--- config.mk ---
export PLATFORM = ihp-sg13g2
export DESIGN_NAME = dmem_master
export DESIGN_NICKNAME = d
export VERILOG_FILES = /design/src/rtl/dmem_master.sv
export SDC_FILE = /design/constraint.sdc
export NUM_CORES = 1
export LEC_CHECK = 0
export BUFFER_PORTS_ARGS = -buffer_cell sg13g2_buf_2
export CAP_MARGIN = 20
export CORE_MARGIN = 20
export CORE_UTILIZATION = 47
export CTS_BUF_LIST = sg13g2_buf_4 sg13g2_buf_8
export DETAILED_ROUTE_END_ITERATION = 7
export GPL_ROUTABILITY_DRIVEN = 0
export PLACE_DENSITY = 0.9
export SLEW_MARGIN = 20
export SYNTH_ARGS = -nofsm -noshare
export SYNTH_HDL_FRONTEND = slang
export SYNTH_SLANG_ARGS = --single-unit
--- constraint.sdc ---
create_clock -name clk -period 2.6 [get_ports clk]
set_input_delay 0.39 -clock clk [delete_from_list [all_inputs] [get_ports clk]]
set_output_delay 0.39 -clock clk [all_outputs]
set_load 0.05 [all_outputs]
--- src/rtl/dmem_master.sv ---
// ============================================================================
// Module      : dmem_master
// Description : RV32 load/store requester for a single-port 32-bit data
//               memory. Generates the word address, byte enables and lane
//               data, and returns extended load data one cycle after accept.
//               Optional macro DMEM_MISALIGN_SPLIT_EN turns misaligned H/W
//               accesses into two back-to-back word accesses.
// Revision    : 1.0 - initial release
// ============================================================================
`default_nettype none

module dmem_master #(
    parameter int unsigned DMEM_WORDS = 4096
) (
    input  logic        clk,
    input  logic        rst,
    input  logic        req_valid,
    output logic        req_ready,
    input  logic        req_we,
    input  logic [2:0]  req_funct3,
    input  logic [31:0] req_addr,
    input  logic [31:0] req_wdata,
    output logic        resp_valid,
    input  logic        resp_ready,
    output logic [31:0] resp_rdata,
    output logic        resp_err,
    output logic        dmem_en,
    output logic [31:0] dmem_addr,
    output logic [31:0] dmem_d,
    output logic [3:0]  dmem_we,
    input  logic [31:0] dmem_q
);

    localparam logic [1:0] S_IDLE   = 2'd0;
    localparam logic [1:0] S_RESP   = 2'd1;
    // The first word of a split access is issued in the accept cycle
    // (phase 1); S_SPLIT2 issues the second word.
    localparam logic [1:0] S_SPLIT2 = 2'd2;

    localparam logic [2:0] c_F3_B  = 3'b000;
    localparam logic [2:0] c_F3_H  = 3'b001;
    localparam logic [2:0] c_F3_W  = 3'b010;
    localparam logic [2:0] c_F3_BU = 3'b100;
    localparam logic [2:0] c_F3_HU = 3'b101;

    logic [1:0]  r_state;
    logic [2:0]  r_funct3;
    logic [1:0]  r_off;
    logic        r_store;
    logic        r_err;

    logic [1:0]  w_off;
    logic [31:0] w_widx;
    logic        w_f3_ok;
    logic        w_st_ok;
    logic        w_range_ok;
    logic        w_misalign;
    logic        w_err;
    logic        w_split;
    logic        w_accept;
    logic [3:0]  w_mask;
    logic [31:0] w_repl;
    logic [31:0] w_lo_word;
    logic [31:0] w_shw;

    assign w_off      = req_addr[1:0];
    assign w_widx     = {2'b00, req_addr[31:2]};
    assign w_f3_ok    = (req_funct3 == c_F3_B)  || (req_funct3 == c_F3_H) ||
                        (req_funct3 == c_F3_W)  || (req_funct3 == c_F3_BU) ||
                        (req_funct3 == c_F3_HU);
    // Unsigned variants have no meaning for stores.
    assign w_st_ok    = !(req_we && req_funct3[2]);
    assign w_range_ok = (w_widx < DMEM_WORDS);
    // Halfword crossing a word boundary, or an unaligned word.
    assign w_misalign = ((req_funct3[1:0] == 2'b01) && (w_off == 2'b11)) ||
                        ((req_funct3[1:0] == 2'b10) && (w_off != 2'b00));

    // Size mask before lane shift and right-aligned data replicated per width.
    always_comb begin
        w_mask = 4'b0001;
        w_repl = {4{req_wdata[7:0]}};
        if (req_funct3[1:0] == 2'b01) begin
            w_mask = 4'b0011;
            w_repl = {2{req_wdata[15:0]}};
        end else if (req_funct3[1:0] == 2'b10) begin
            w_mask = 4'b1111;
            w_repl = req_wdata;
        end
    end

`ifdef DMEM_MISALIGN_SPLIT_EN
    logic        r_split;
    logic [31:0] r_lo;
    logic [31:0] r_addr_hi;
    logic [31:0] r_d_hi;
    logic [3:0]  r_we_hi;
    logic [31:0] w_widx_hi;
    logic [7:0]  w_mask8;
    logic [63:0] w_lane64;

    assign w_widx_hi = w_widx + 32'd1;
    assign w_err     = !w_f3_ok || !w_st_ok || !w_range_ok ||
                       (w_misalign && (w_widx_hi >= DMEM_WORDS));
    assign w_split   = w_misalign && !w_err;
    assign w_mask8   = {4'b0000, w_mask} << w_off;

    // Store data placed across two adjacent words by byte offset.
    always_comb begin
        w_lane64 = {32'd0, req_wdata};
        case (w_off)
            2'b01:   w_lane64 = {24'd0, req_wdata, 8'd0};
            2'b10:   w_lane64 = {16'd0, req_wdata, 16'd0};
            2'b11:   w_lane64 = {8'd0, req_wdata, 24'd0};
            default: w_lane64 = {32'd0, req_wdata};
        endcase
    end

    assign w_lo_word = r_split ? r_lo : dmem_q;
`else
    assign w_err     = !w_f3_ok || !w_st_ok || !w_range_ok || w_misalign;
    assign w_split   = 1'b0;
    assign w_lo_word = dmem_q;
`endif

    assign req_ready = !rst && ((r_state == S_IDLE) ||
                                ((r_state == S_RESP) && resp_ready));
    assign w_accept  = req_valid && req_ready;

    // Memory port strobes: issued combinationally in the accept cycle.
    always_comb begin
        dmem_en   = 1'b0;
        dmem_addr = w_widx;
        dmem_d    = w_repl;
        dmem_we   = 4'b0000;
        if (w_accept && !w_err) begin
            dmem_en = 1'b1;
`ifdef DMEM_MISALIGN_SPLIT_EN
            if (w_split) begin
                dmem_d = w_lane64[31:0];
            end
            if (req_we) begin
                dmem_we = w_mask8[3:0];
            end
`else
            if (req_we) begin
                dmem_we = w_mask << w_off;
            end
`endif
        end
`ifdef DMEM_MISALIGN_SPLIT_EN
        if ((r_state == S_SPLIT2) && !rst) begin
            dmem_en   = 1'b1;
            dmem_addr = r_addr_hi;
            dmem_d    = r_d_hi;
            dmem_we   = r_we_hi;
        end
`endif
    end

    // State and captured request attributes.
    always_ff @(posedge clk) begin
        if (rst) begin
            r_state  <= S_IDLE;
            r_funct3 <= 3'b000;
            r_off    <= 2'b00;
            r_store  <= 1'b0;
            r_err    <= 1'b0;
`ifdef DMEM_MISALIGN_SPLIT_EN
            r_split   <= 1'b0;
            r_lo      <= 32'd0;
            r_addr_hi <= 32'd0;
            r_d_hi    <= 32'd0;
            r_we_hi   <= 4'b0000;
`endif
        end else begin
            if (w_accept) begin
                r_funct3 <= req_funct3;
                r_off    <= w_off;
                r_store  <= req_we;
                r_err    <= w_err;
                r_state  <= w_split ? S_SPLIT2 : S_RESP;
`ifdef DMEM_MISALIGN_SPLIT_EN
                r_split   <= w_split;
                r_addr_hi <= w_widx_hi;
                r_d_hi    <= w_lane64[63:32];
                r_we_hi   <= req_we ? w_mask8[7:4] : 4'b0000;
`endif
            end else if ((r_state == S_RESP) && resp_ready) begin
                r_state <= S_IDLE;
            end
`ifdef DMEM_MISALIGN_SPLIT_EN
            else if (r_state == S_SPLIT2) begin
                r_lo    <= dmem_q;
                r_state <= S_RESP;
            end
`endif
        end
    end

    // Realign the returned word(s) so the addressed byte sits in lane 0.
    always_comb begin
        w_shw = w_lo_word;
        case (r_off)
            2'b01:   w_shw = {dmem_q[7:0],  w_lo_word[31:8]};
            2'b10:   w_shw = {dmem_q[15:0], w_lo_word[31:16]};
            2'b11:   w_shw = {dmem_q[23:0], w_lo_word[31:24]};
            default: w_shw = w_lo_word;
        endcase
    end

    assign resp_valid = (r_state == S_RESP);
    assign resp_err   = (r_state == S_RESP) && r_err;

    // Load data extension; stores, faults and idle cycles return zero.
    always_comb begin
        resp_rdata = 32'd0;
        if ((r_state == S_RESP) && !r_err && !r_store) begin
            case (r_funct3)
                c_F3_B:  resp_rdata = {{24{w_shw[7]}}, w_shw[7:0]};
                c_F3_H:  resp_rdata = {{16{w_shw[15]}}, w_shw[15:0]};
                c_F3_BU: resp_rdata = {24'd0, w_shw[7:0]};
                c_F3_HU: resp_rdata = {16'd0, w_shw[15:0]};
                default: resp_rdata = w_shw;
            endcase
        end
    end

endmodule

`default_nettype wire
==> results.py, run 1 <==
metrics = {
    "synthesis": {
        "syn_inst": 336,
        "syn_area_sq_mm": 0.00398,
        "syn_area_per_cell_sq_um": 11.8,
        "ys_types": 26,
        "ys_ff_latch": 8,
        "ys_seq_area_share_pct": 9.85,
        "yosys_warnings": 1,
    },
    "critical_path": {
        "worstPathArrival_ns": 1.75,
        "worst_r2r_path_depth": 5,
        "path_max_fanout": 8,
        "cp.required_ns": 2.21,
        "r2r_end": "r_off[1]",
        "cp-end-kind": "primary output",
        "path_class": "reg -> out",
        "rr_startpoint": "r_state[0]",
        "rrSetupSlack_ns": 1.65,
        "cp-start-kind": "flip-flop",
    },
    "routing": {
        "firstDrtPassIters": 4,
        "vias": 2726,
        "viasPerCell": 5.53,
        "drt_wl_total_um": 13100,
        "drc": 0,
        "postRouteAntennaNets": 0,
        "drt_iter0_drc": 130,
        "wl_per_cell_um": 26.6,
    },
    "finish": {
        "fin_util_pct": 67.8,
        "final_common_cell": "buf_2",
        "area_growth_pct": 35.9,
        "layout.nets": 599,
        "final_cell_area_sq_mm": 0.00541,
        "layout-drive-gt1-share_pct": 39.8,
        "final_cell_mix": "buf_2, mux2_1, o21ai_1, a21oi_1, buf_1",
        "diodes": 0,
        "nFillCells": 405,
    },
    "global_routing": {
        "grt.overflow.total": 0,
        "grt_pass1_vias": 2769,
        "grtUsageTotal_pct": 9.70,
        "grt_first_pass_wirelength_um": 19000,
        "grt_max_degree": 9,
        "antenna_found_initial": 0,
    },
    "timing": {
        "drv_slew": 0,
        "clock_skew_ns": 0.000948,
        "finalHoldViolCount": 0,
        "fin_crit_sh_pct": 82.1,
        "post-route-min-period_ns": 2.14,
        "tightestPinTransition_ns": 0.259,
        "setup_viol": 0,
        "drv_fanout": 0,
        "slew_headroom_pct": 89.7,
        "fmax_mhz": 468,
        "setup-tns-final_ns": 0,
        "rsz0062_at_grt": "no",
    },
    "cts": {
        "numCtsBuffers": 3,
        "clk_path_buf_depth": 2,
        "post_cts_resized": 0,
        "cts.clk_slew.worst_paths_ns": 0.04,
        "cts.sinks": 8,
        "hold_buffers": 0,
        "ctsHtreeMaxLevel": 1,
        "clock-root-buffer": "buf_4",
        "postCtsSetupBuffers": 0,
        "cts_tree": "done",
        "clkLatencyLatePin_ns": 0.17,
    },
    "power": {
        "p_leak_nw": 203,
        "p_total_w": 0.000747,
        "vdd_drop_max_mv": 0.770,
        "power_density_mw_per_mm2": 138,
    },
    "hold_path": {
        "hold_path_startpoint": "r_store",
        "hold_class": "reg -> reg",
        "min_to": "r_store",
        "min_path_cells": 2,
    },
    "die": {
        "num_rows": 23,
        "dieWidth_um": 132,
        "die-area_sq_mm": 0.0174,
        "core_region_area_sq_mm": 0.00797,
        "num_io_pins": 208,
        "start_util_pct": 49.9,
        "taps": 0,
        "die_h_um": 132,
    },
    "status": {
        "outcome": "finished clean",
    },
    "run": {
        "max-cap-violations": 0,
    },
    "placement": {
        "placed_area_sq_mm": 0.00536,
        "placement.io_buffers": 181,
        "dp_hpwl_um": 11700,
    },
}
-- per-stage QoR --
| stage | instances | setup slack, ns | hold slack [ns] |
|---|---|---|---|
| 6_report | 493 | 0.464 | 0.304 |
| 5_1_grt | 493 | 0.358 | 0.328 |
| 4_1_cts | 493 | 0.457 | 0.304 |
| 3_5_place_dp | 490 | 0.649 | 0.291 |
| 3_3_place_gp | 490 | 0.742 | 0.290 |
| 2_1_floorplan | 344 | 0.645 | 0.274 |
-- worst max path at each step --
stage / slack [ns] / from / to / cells after the start
after floorplan: 0.64 / req_addr[16] / dmem_we[0] / 4
after global placement: 0.74 / dmem_q[31] / resp_rdata[17] / 8
after detailed placement: 0.65 / r_off[0] / resp_rdata[17] / 8
after CTS: 0.46 / r_off[0] / resp_rdata[17] / 8
after global routing: 0.36 / r_off[0] / resp_rdata[17] / 8
final: 0.46 / r_off[0] / resp_rdata[17] / 8
-- Yosys cell counts --
| cell type | number | area, sq um |
|---|---|---|
| a21oi_1 | 33 | 299 |
| a21oi_2 | 10 | 145 |
| a22oi_1 | 1 | 10.8 |
| and2_1 | 22 | 200 |
| buf_1 | 54 | 392 |
| buf_2 | 9 | 81.6 |
| buf_4 | 2 | 29.0 |
| buf_8 | 2 | 47.2 |
| dfrbpq_1 | 8 | 392 |
| inv_1 | 4 | 21.8 |
| mux2_1 | 57 | 1030 |
| mux4_1 | 4 | 152 |
| nand2_1 | 12 | 87.1 |
| nand2_2 | 1 | 10.9 |
| nand2b_1 | 17 | 154 |
| nand3_1 | 1 | 9.07 |
| nand3b_1 | 4 | 50.8 |
| nor2_1 | 14 | 102 |
| nor2b_1 | 29 | 263 |
| nor4_1 | 8 | 87.1 |
| o21ai_1 | 35 | 318 |
| or2_1 | 4 | 36.3 |
| or3_1 | 1 | 12.7 |
| or4_1 | 2 | 29.0 |
| tiehi | 1 | 7.26 |
| tielo | 1 | 7.26 |
-- kinds of logic (layout without fill, tap and decap cells) --
group / Yosys count / in the layout / synth area share (%)
other: 2 / 10 / 0.365
AO/OA/AOI/OAI: 79 / 79 / 19.4
buffers and inverters: 71 / 220 / 14.4
AND/OR/NAND/NOR: 115 / 115 / 26.2
multiplexers: 61 / 61 / 29.8
flip-flops: 8 / 8 / 9.85
-- where the power goes --
group          switching [W]  internal [W]
combinational       0.000301      0.000191
sequential        0.00000657      0.000177
clock              0.0000295     0.0000422
-- worst max-delay path: stages, from the launching register on --
cell and delay [ns]:
dfrbpq_1 0.26, buf_1 0.19, mux4_1 0.28, mux2_1 0.13
nand2_2 0.08, buf_1 0.15, buf_1 0.22, a21oi_1 0.11
buf_2 0.16
-- sequential cells by signal (all words and copies together), names as in the netlist --
signal    count
r_off         2
r_funct3      3
r_err         1
r_state       1
r_store       1
-- final cells by class --
type | instances | area (sq um) | share of cell area [%]
multi-input cells | 255 | 3000 | 55.5
tie cells | 10 | 72.6 | 1.34
flip-flops and latches | 8 | 392 | 7.25
clock buffers | 3 | 43.5 | 0.805
inverters | 4 | 21.8 | 0.403
repair buffers | 213 | 1880 | 34.7
-- layer usage --
layer | GRT usage (%) | wire, um
Metal2 | 21.5 | 5820
Metal5 | 0 | 11
Metal3 | 17.5 | 6900
Metal4 | 0.243 | 375
Note: power is estimated with default switching activity, not from simulation.
==> run 2, diff against run 1 <==
--- a/config.mk
+++ b/config.mk
@@ -8,11 +8,11 @@
 export BUFFER_PORTS_ARGS = -buffer_cell sg13g2_buf_2
 export CAP_MARGIN = 20
 export CORE_MARGIN = 20
-export CORE_UTILIZATION = 47
+export CORE_UTILIZATION = 39
 export CTS_BUF_LIST = sg13g2_buf_4 sg13g2_buf_8
 export DETAILED_ROUTE_END_ITERATION = 7
 export GPL_ROUTABILITY_DRIVEN = 0
-export PLACE_DENSITY = 0.9
+export PLACE_DENSITY = 0.79
 export SLEW_MARGIN = 20
 export SYNTH_ARGS = -nofsm -noshare
 export SYNTH_HDL_FRONTEND = slang
==> constraint.sdc (replaced) <==
create_clock -name clk -period 1.8 [get_ports clk]
set_input_delay 0.27 -clock clk [delete_from_list [all_inputs] [get_ports clk]]
set_output_delay 0.27 -clock clk [all_outputs]
set_load 0.05 [all_outputs]
==> results.py, run 2 (same netlist as run 1, synthesis figures left out) <==
metrics = {
    "cts": {
        "cts_tree": "done",
        "clock-root-buffer": "buf_4",
        "cts.sinks": 8,
        "clkLatencyLatePin_ns": 0.16,
        "cts.clk_slew.worst_paths_ns": 0.03,
        "ctsHtreeMaxLevel": 1,
        "hold_buffers": 0,
        "postCtsSetupBuffers": 0,
        "clk_path_buf_depth": 2,
        "post_cts_resized": 0,
        "numCtsBuffers": 3,
    },
    "routing": {
        "drt_iter0_drc": 148,
        "firstDrtPassIters": 4,
        "viasPerCell": 5.35,
        "drt_wl_total_um": 13000,
        "postRouteAntennaNets": 0,
        "wl_per_cell_um": 26.0,
        "drc": 0,
        "vias": 2665,
    },
    "finish": {
        "multi_input_area_sq_mm": 0.00300,
        "diodes": 0,
        "regMostFlops": "r_funct3",
        "nFillCells": 595,
        "largest_reg_flops": 3,
        "regArea_sq_um": 392,
        "top_regs": "r_funct3 x3, r_off x2",
        "area_growth_pct": 36.9,
        "final_cell_mix": "buf_2, mux2_1, o21ai_1, buf_1, a21oi_1",
        "layout-drive-gt1-share_pct": 39.8,
        "final_common_cell": "buf_2",
        "fin_cells": 498,
        "layout.nets": 604,
    },
    "critical_path": {
        "cp-start-kind": "flip-flop",
        "critPathLaunch": "r_off[1]",
        "cp-end-kind": "primary output",
        "cp.required_ns": 1.53,
        "rrSetupSlack_ns": 0.79,
        "r2r_end": "r_funct3[1]",
        "critical_path_buf_inv_count": 3,
        "crit_path_max_incr_delay_ns": 0.24,
        "path_max_fanout": 8,
        "path_common_cell": "buf_2",
        "path_cells": "buf_2 -> mux4_1 -> mux2_1 -> nand2_2 -> buf_1 -> a21oi_1 -> buf_2",
        "slowest_stage": "dfrbpq_1",
        "path_class": "reg -> out",
        "worst_r2r_path_depth": 5,
        "worstPathArrival_ns": 1.38,
        "critPathTopFamily": "buffers and inverters",
        "rr_startpoint": "r_state[0]",
    },
    "die": {
        "dieWidth_um": 141,
        "num_rows": 26,
        "taps": 0,
        "die-area_sq_mm": 0.0199,
        "num_io_pins": 208,
        "core_region_area_sq_mm": 0.00991,
        "start_util_pct": 40.2,
        "die_h_um": 141,
    },
    "power": {
        "power_density_mw_per_mm2": 198,
        "p_leak_nw": 311,
        "vdd_drop_max_mv": 1.34,
    },
    "global_routing": {
        "grt.overflow.total": 0,
        "antenna_found_initial": 0,
        "grt_first_pass_wirelength_um": 18500,
        "grtUsageTotal_pct": 8.34,
        "grt_max_degree": 9,
        "grt_pass1_vias": 2733,
    },
    "timing": {
        "clock_skew_ns": 0.000588,
        "setup-tns-final_ns": 0,
        "finalHoldViolCount": 0,
        "drv_fanout": 0,
        "rsz0062_at_grt": "no",
        "slew_headroom_pct": 89.4,
        "fin_crit_sh_pct": 91.9,
        "setup_viol": 0,
        "drv_slew": 0,
        "fmax_mhz": 604,
        "tightestPinTransition_ns": 0.267,
        "post-route-min-period_ns": 1.65,
    },
    "hold_path": {
        "hold_path_startpoint": "req_valid",
        "min_to": "r_state[0]",
        "min_path_cells": 3,
        "hold_class": "in -> reg",
    },
    "status": {
        "outcome": "finished clean",
    },
    "placement": {
        "dp_hpwl_um": 11500,
        "placement.io_buffers": 181,
        "dp.cells": 495,
    },
    "run": {
        "max-cap-violations": 0,
    },
}
[run 2: cell types whose count changed in the layout (fill, tap and decap cells not counted)]
| cell | change |
|---|---|
| buf_1 | +3 |
| buf_2 | +2 |
[run 2: worst max-delay path by stage]
stage                           to  slack [ns]  depth (start not counted)
CTS                 resp_rdata[20]        0.14                          7
finish              resp_rdata[16]        0.15                          7
global route        resp_rdata[20]        0.05                          7
floorplan               dmem_we[0]        0.05                          4
detailed placement      dmem_we[0]        0.25                          6
global placement        dmem_we[0]        0.31                          6
[run 2: area by class of cell]
| cell class | instances | area share (%) |
|---|---|---|
| inverter | 4 | 0.400 |
| multi-input combinational | 255 | 55.1 |
| tie | 10 | 1.33 |
| clock buffer | 3 | 0.799 |
| timing repair buffer | 218 | 35.2 |
| sequential | 8 | 7.20 |
[run 2: stage by stage]
step / util (%) / area (sq um) / power [W] / worst slack [ns] / hold WS (ns)
final: 55.0 / 5450 / 0.00108 / 0.146 / 0.284
after global routing: 55.0 / 5450 / 0.00113 / 0.0538 / 0.288
after CTS: 55.0 / 5450 / 0.00108 / 0.144 / 0.279
after detailed placement: 54.5 / 5400 / 0.000977 / 0.250 / 0.288
after global placement: 54.5 / 5400 / 0.000963 / 0.315 / 0.285
after floorplan: - / 4040 / 0.000800 / 0.0500 / 0.274
[run 2: report_power, final]
part,switching [W],internal [W]
logic,0.000435,0.000278
registers,0.00000839,0.000256
clock network,0.0000389,0.0000609
[run 2: worst reg2reg max path: stages (launching register included)]
cell      delay [ns]
dfrbpq_1        0.21
nand2b_1        0.10
nand3b_1        0.08
buf_1           0.11
buf_1           0.20
mux2_1          0.20
[run 2: layer usage]
layer	global-route usage [%]	up-vias	wire length, um
Metal5	0	-	0
Metal1	-	1440	-
Metal2	20.4	1200	6660
Metal4	0	0	87
Metal3	13.8	25	6210
==> run 3, diff against run 2 <==
--- a/config.mk
+++ b/config.mk
@@ -7,9 +7,11 @@
 export LEC_CHECK = 0
 export BUFFER_PORTS_ARGS = -buffer_cell sg13g2_buf_2
 export CAP_MARGIN = 20
+export CORE_ASPECT_RATIO = 0.9
 export CORE_MARGIN = 20
 export CORE_UTILIZATION = 39
 export CTS_BUF_LIST = sg13g2_buf_4 sg13g2_buf_8
+export CTS_CLUSTER_SIZE = 6
 export DETAILED_ROUTE_END_ITERATION = 7
 export GPL_ROUTABILITY_DRIVEN = 0
 export PLACE_DENSITY = 0.79
==> results.py, run 3 (same netlist as run 1, synthesis figures left out) <==
metrics = {
    "placement": {
        "place_ws_ns": 0.224,
        "dp_hpwl_um": 11800,
        "placement.io_buffers": 181,
    },
    "critical_path": {
        "path_cells": "buf_1 -> buf_1 -> buf_1 -> and2_1 -> o21ai_1 -> a21oi_1 -> buf_2",
        "critPathTopFamily": "buffers and inverters",
        "cp-end-kind": "primary output",
        "path_max_fanout": 8,
        "worstPathArrival_ns": 1.39,
        "cp-start-kind": "flip-flop",
        "cp.required_ns": 1.53,
        "critical_path_buf_inv_count": 4,
        "slowest_stage": "dfrbpq_1",
        "crit_path_max_incr_delay_ns": 0.25,
        "path_common_cell": "buf_1",
        "path_class": "reg -> out",
    },
    "timing": {
        "whs_ns": 0.283,
        "setup-tns-final_ns": 0,
        "fmax_mhz": 603,
        "setup_slack_ns": 0.141,
        "post-route-min-period_ns": 1.66,
        "drv_slew": 0,
        "clock_skew_ns": 0.000502,
        "tightestPinTransition_ns": 0.244,
        "slew_headroom_pct": 90.3,
        "finalHoldViolCount": 0,
        "drv_fanout": 0,
        "fin_crit_sh_pct": 92.2,
        "setup_viol": 0,
        "rsz0062_at_grt": "no",
    },
    "routing": {
        "vias": 2706,
        "wl_per_cell_um": 26.6,
        "metal3_length_um": 6180,
        "routed-wl-metal4_um": 357,
        "postRouteAntennaNets": 0,
        "firstDrtPassIters": 4,
        "drt_iter0_drc": 157,
        "metal2_length_um": 6640,
        "drc": 0,
        "viasPerCell": 5.46,
        "drt_wl_total_um": 13200,
    },
    "finish": {
        "top_regs": "r_funct3 x3, r_off x2",
        "area_growth_pct": 36.6,
        "nFillCells": 586,
        "final_common_cell": "buf_2",
        "layout-drive-gt1-share_pct": 40.1,
        "regMostFlops": "r_funct3",
        "diodes": 0,
        "final_cell_mix": "buf_2, mux2_1, o21ai_1, a21oi_1, buf_1",
        "largest_reg_flops": 3,
        "layout.nets": 602,
        "fin_util_pct": 56.5,
    },
    "die": {
        "taps": 0,
        "die-area_sq_mm": 0.0199,
        "start_util_pct": 41.3,
        "core_region_area_sq_mm": 0.00962,
        "die_h_um": 136,
        "num_io_pins": 208,
        "dieWidth_um": 146,
        "num_rows": 24,
    },
    "status": {
        "outcome": "finished clean",
    },
    "global_routing": {
        "grt.overflow.total": 0,
        "antenna_found_initial": 0,
        "grt_pass1_vias": 2817,
        "grt_max_degree": 9,
        "grtUsageTotal_pct": 8.49,
        "grt_first_pass_wirelength_um": 18900,
    },
    "cts": {
        "cts.sinks": 8,
        "clock-root-buffer": "buf_4",
        "hold_buffers": 0,
        "cts.clk_slew.worst_paths_ns": 0.03,
        "ctsHtreeMaxLevel": 1,
        "clkLatencyLatePin_ns": 0.16,
        "clk_path_buf_depth": 2,
        "cts_tree": "done",
        "numCtsBuffers": 3,
    },
    "power": {
        "power_density_mw_per_mm2": 198,
        "p_leak_nw": 292,
        "vdd_drop_max_mv": 1.51,
    },
    "hold_path": {
        "hold_class": "in -> reg",
    },
    "run": {
        "max-cap-violations": 0,
    },
}
[run 3: changes by cell type in the layout (fill, tap and decap cells not counted)]
cell	previous run	this run
dfrbpq_1	8	7
buf_1	34	32
dfrbpq_2	0	1
[run 3: timing repair]
item / in CTS / in global routing
setup buffers: 0 / 0
endpoints found under the setup margin: 0 / 4
gates resized for setup: 0 / 2
[run 3: worst paths after layout]
kind | end | slack, ns | from | cells after the start
hold / removal | r_state[0] | 0.28 | req_valid | 3
hold reg to reg | r_funct3[2] | 0.32 | r_funct3[2] | 2
setup reg to reg | r_funct3[1] | 0.78 | r_state[0] | 5
setup / recovery | resp_rdata[17] | 0.14 | r_off[0] | 7
[run 3: per-layer routing]
metal,vias up,global-route usage (%),share of wire (%)
Metal5,-,0,0.20
Metal3,54,14.2,47
Metal2,1214,20.6,50
Metal1,1436,-,-
Metal4,2,0,2.7
[run 3: worst reg2reg max path: cells and delay by family, from the launching register on]
kind | cells | stage delay [ns]
buffers and inverters | 2 | 0.32
AND/OR/NAND/NOR | 2 | 0.18
flip-flops | 1 | 0.20
multiplexers | 1 | 0.20
[run 3: report_power, final]
group / switching [W] / internal (W) / total [W]
clock network: 0.0000364 / 0.0000608 / 0.0000974
registers: 0.00000898 / 0.000256 / 0.000265
logic: 0.000435 / 0.000278 / 0.000713
[run 3: layout make-up]
cell class / count / area, sq um / area share (%)
Clock buffer: 3 / 43.5 / 0.801
Inverter: 4 / 21.8 / 0.401
Multi-Input combinational cell: 255 / 3000 / 55.2
Sequential cell: 8 / 394 / 7.25
Tie cell: 10 / 72.6 / 1.34
Timing Repair Buffer: 216 / 1900 / 35.0
[run 3: metrics by stage]
step	instance area, sq um	std cells	power (W)
finish	5430	496	0.00108
global route	5430	496	0.00113
CTS	5430	496	0.00108
detailed placement	5390	493	0.000976
global placement	5390	493	0.000962
floorplan	4040	344	0.000800
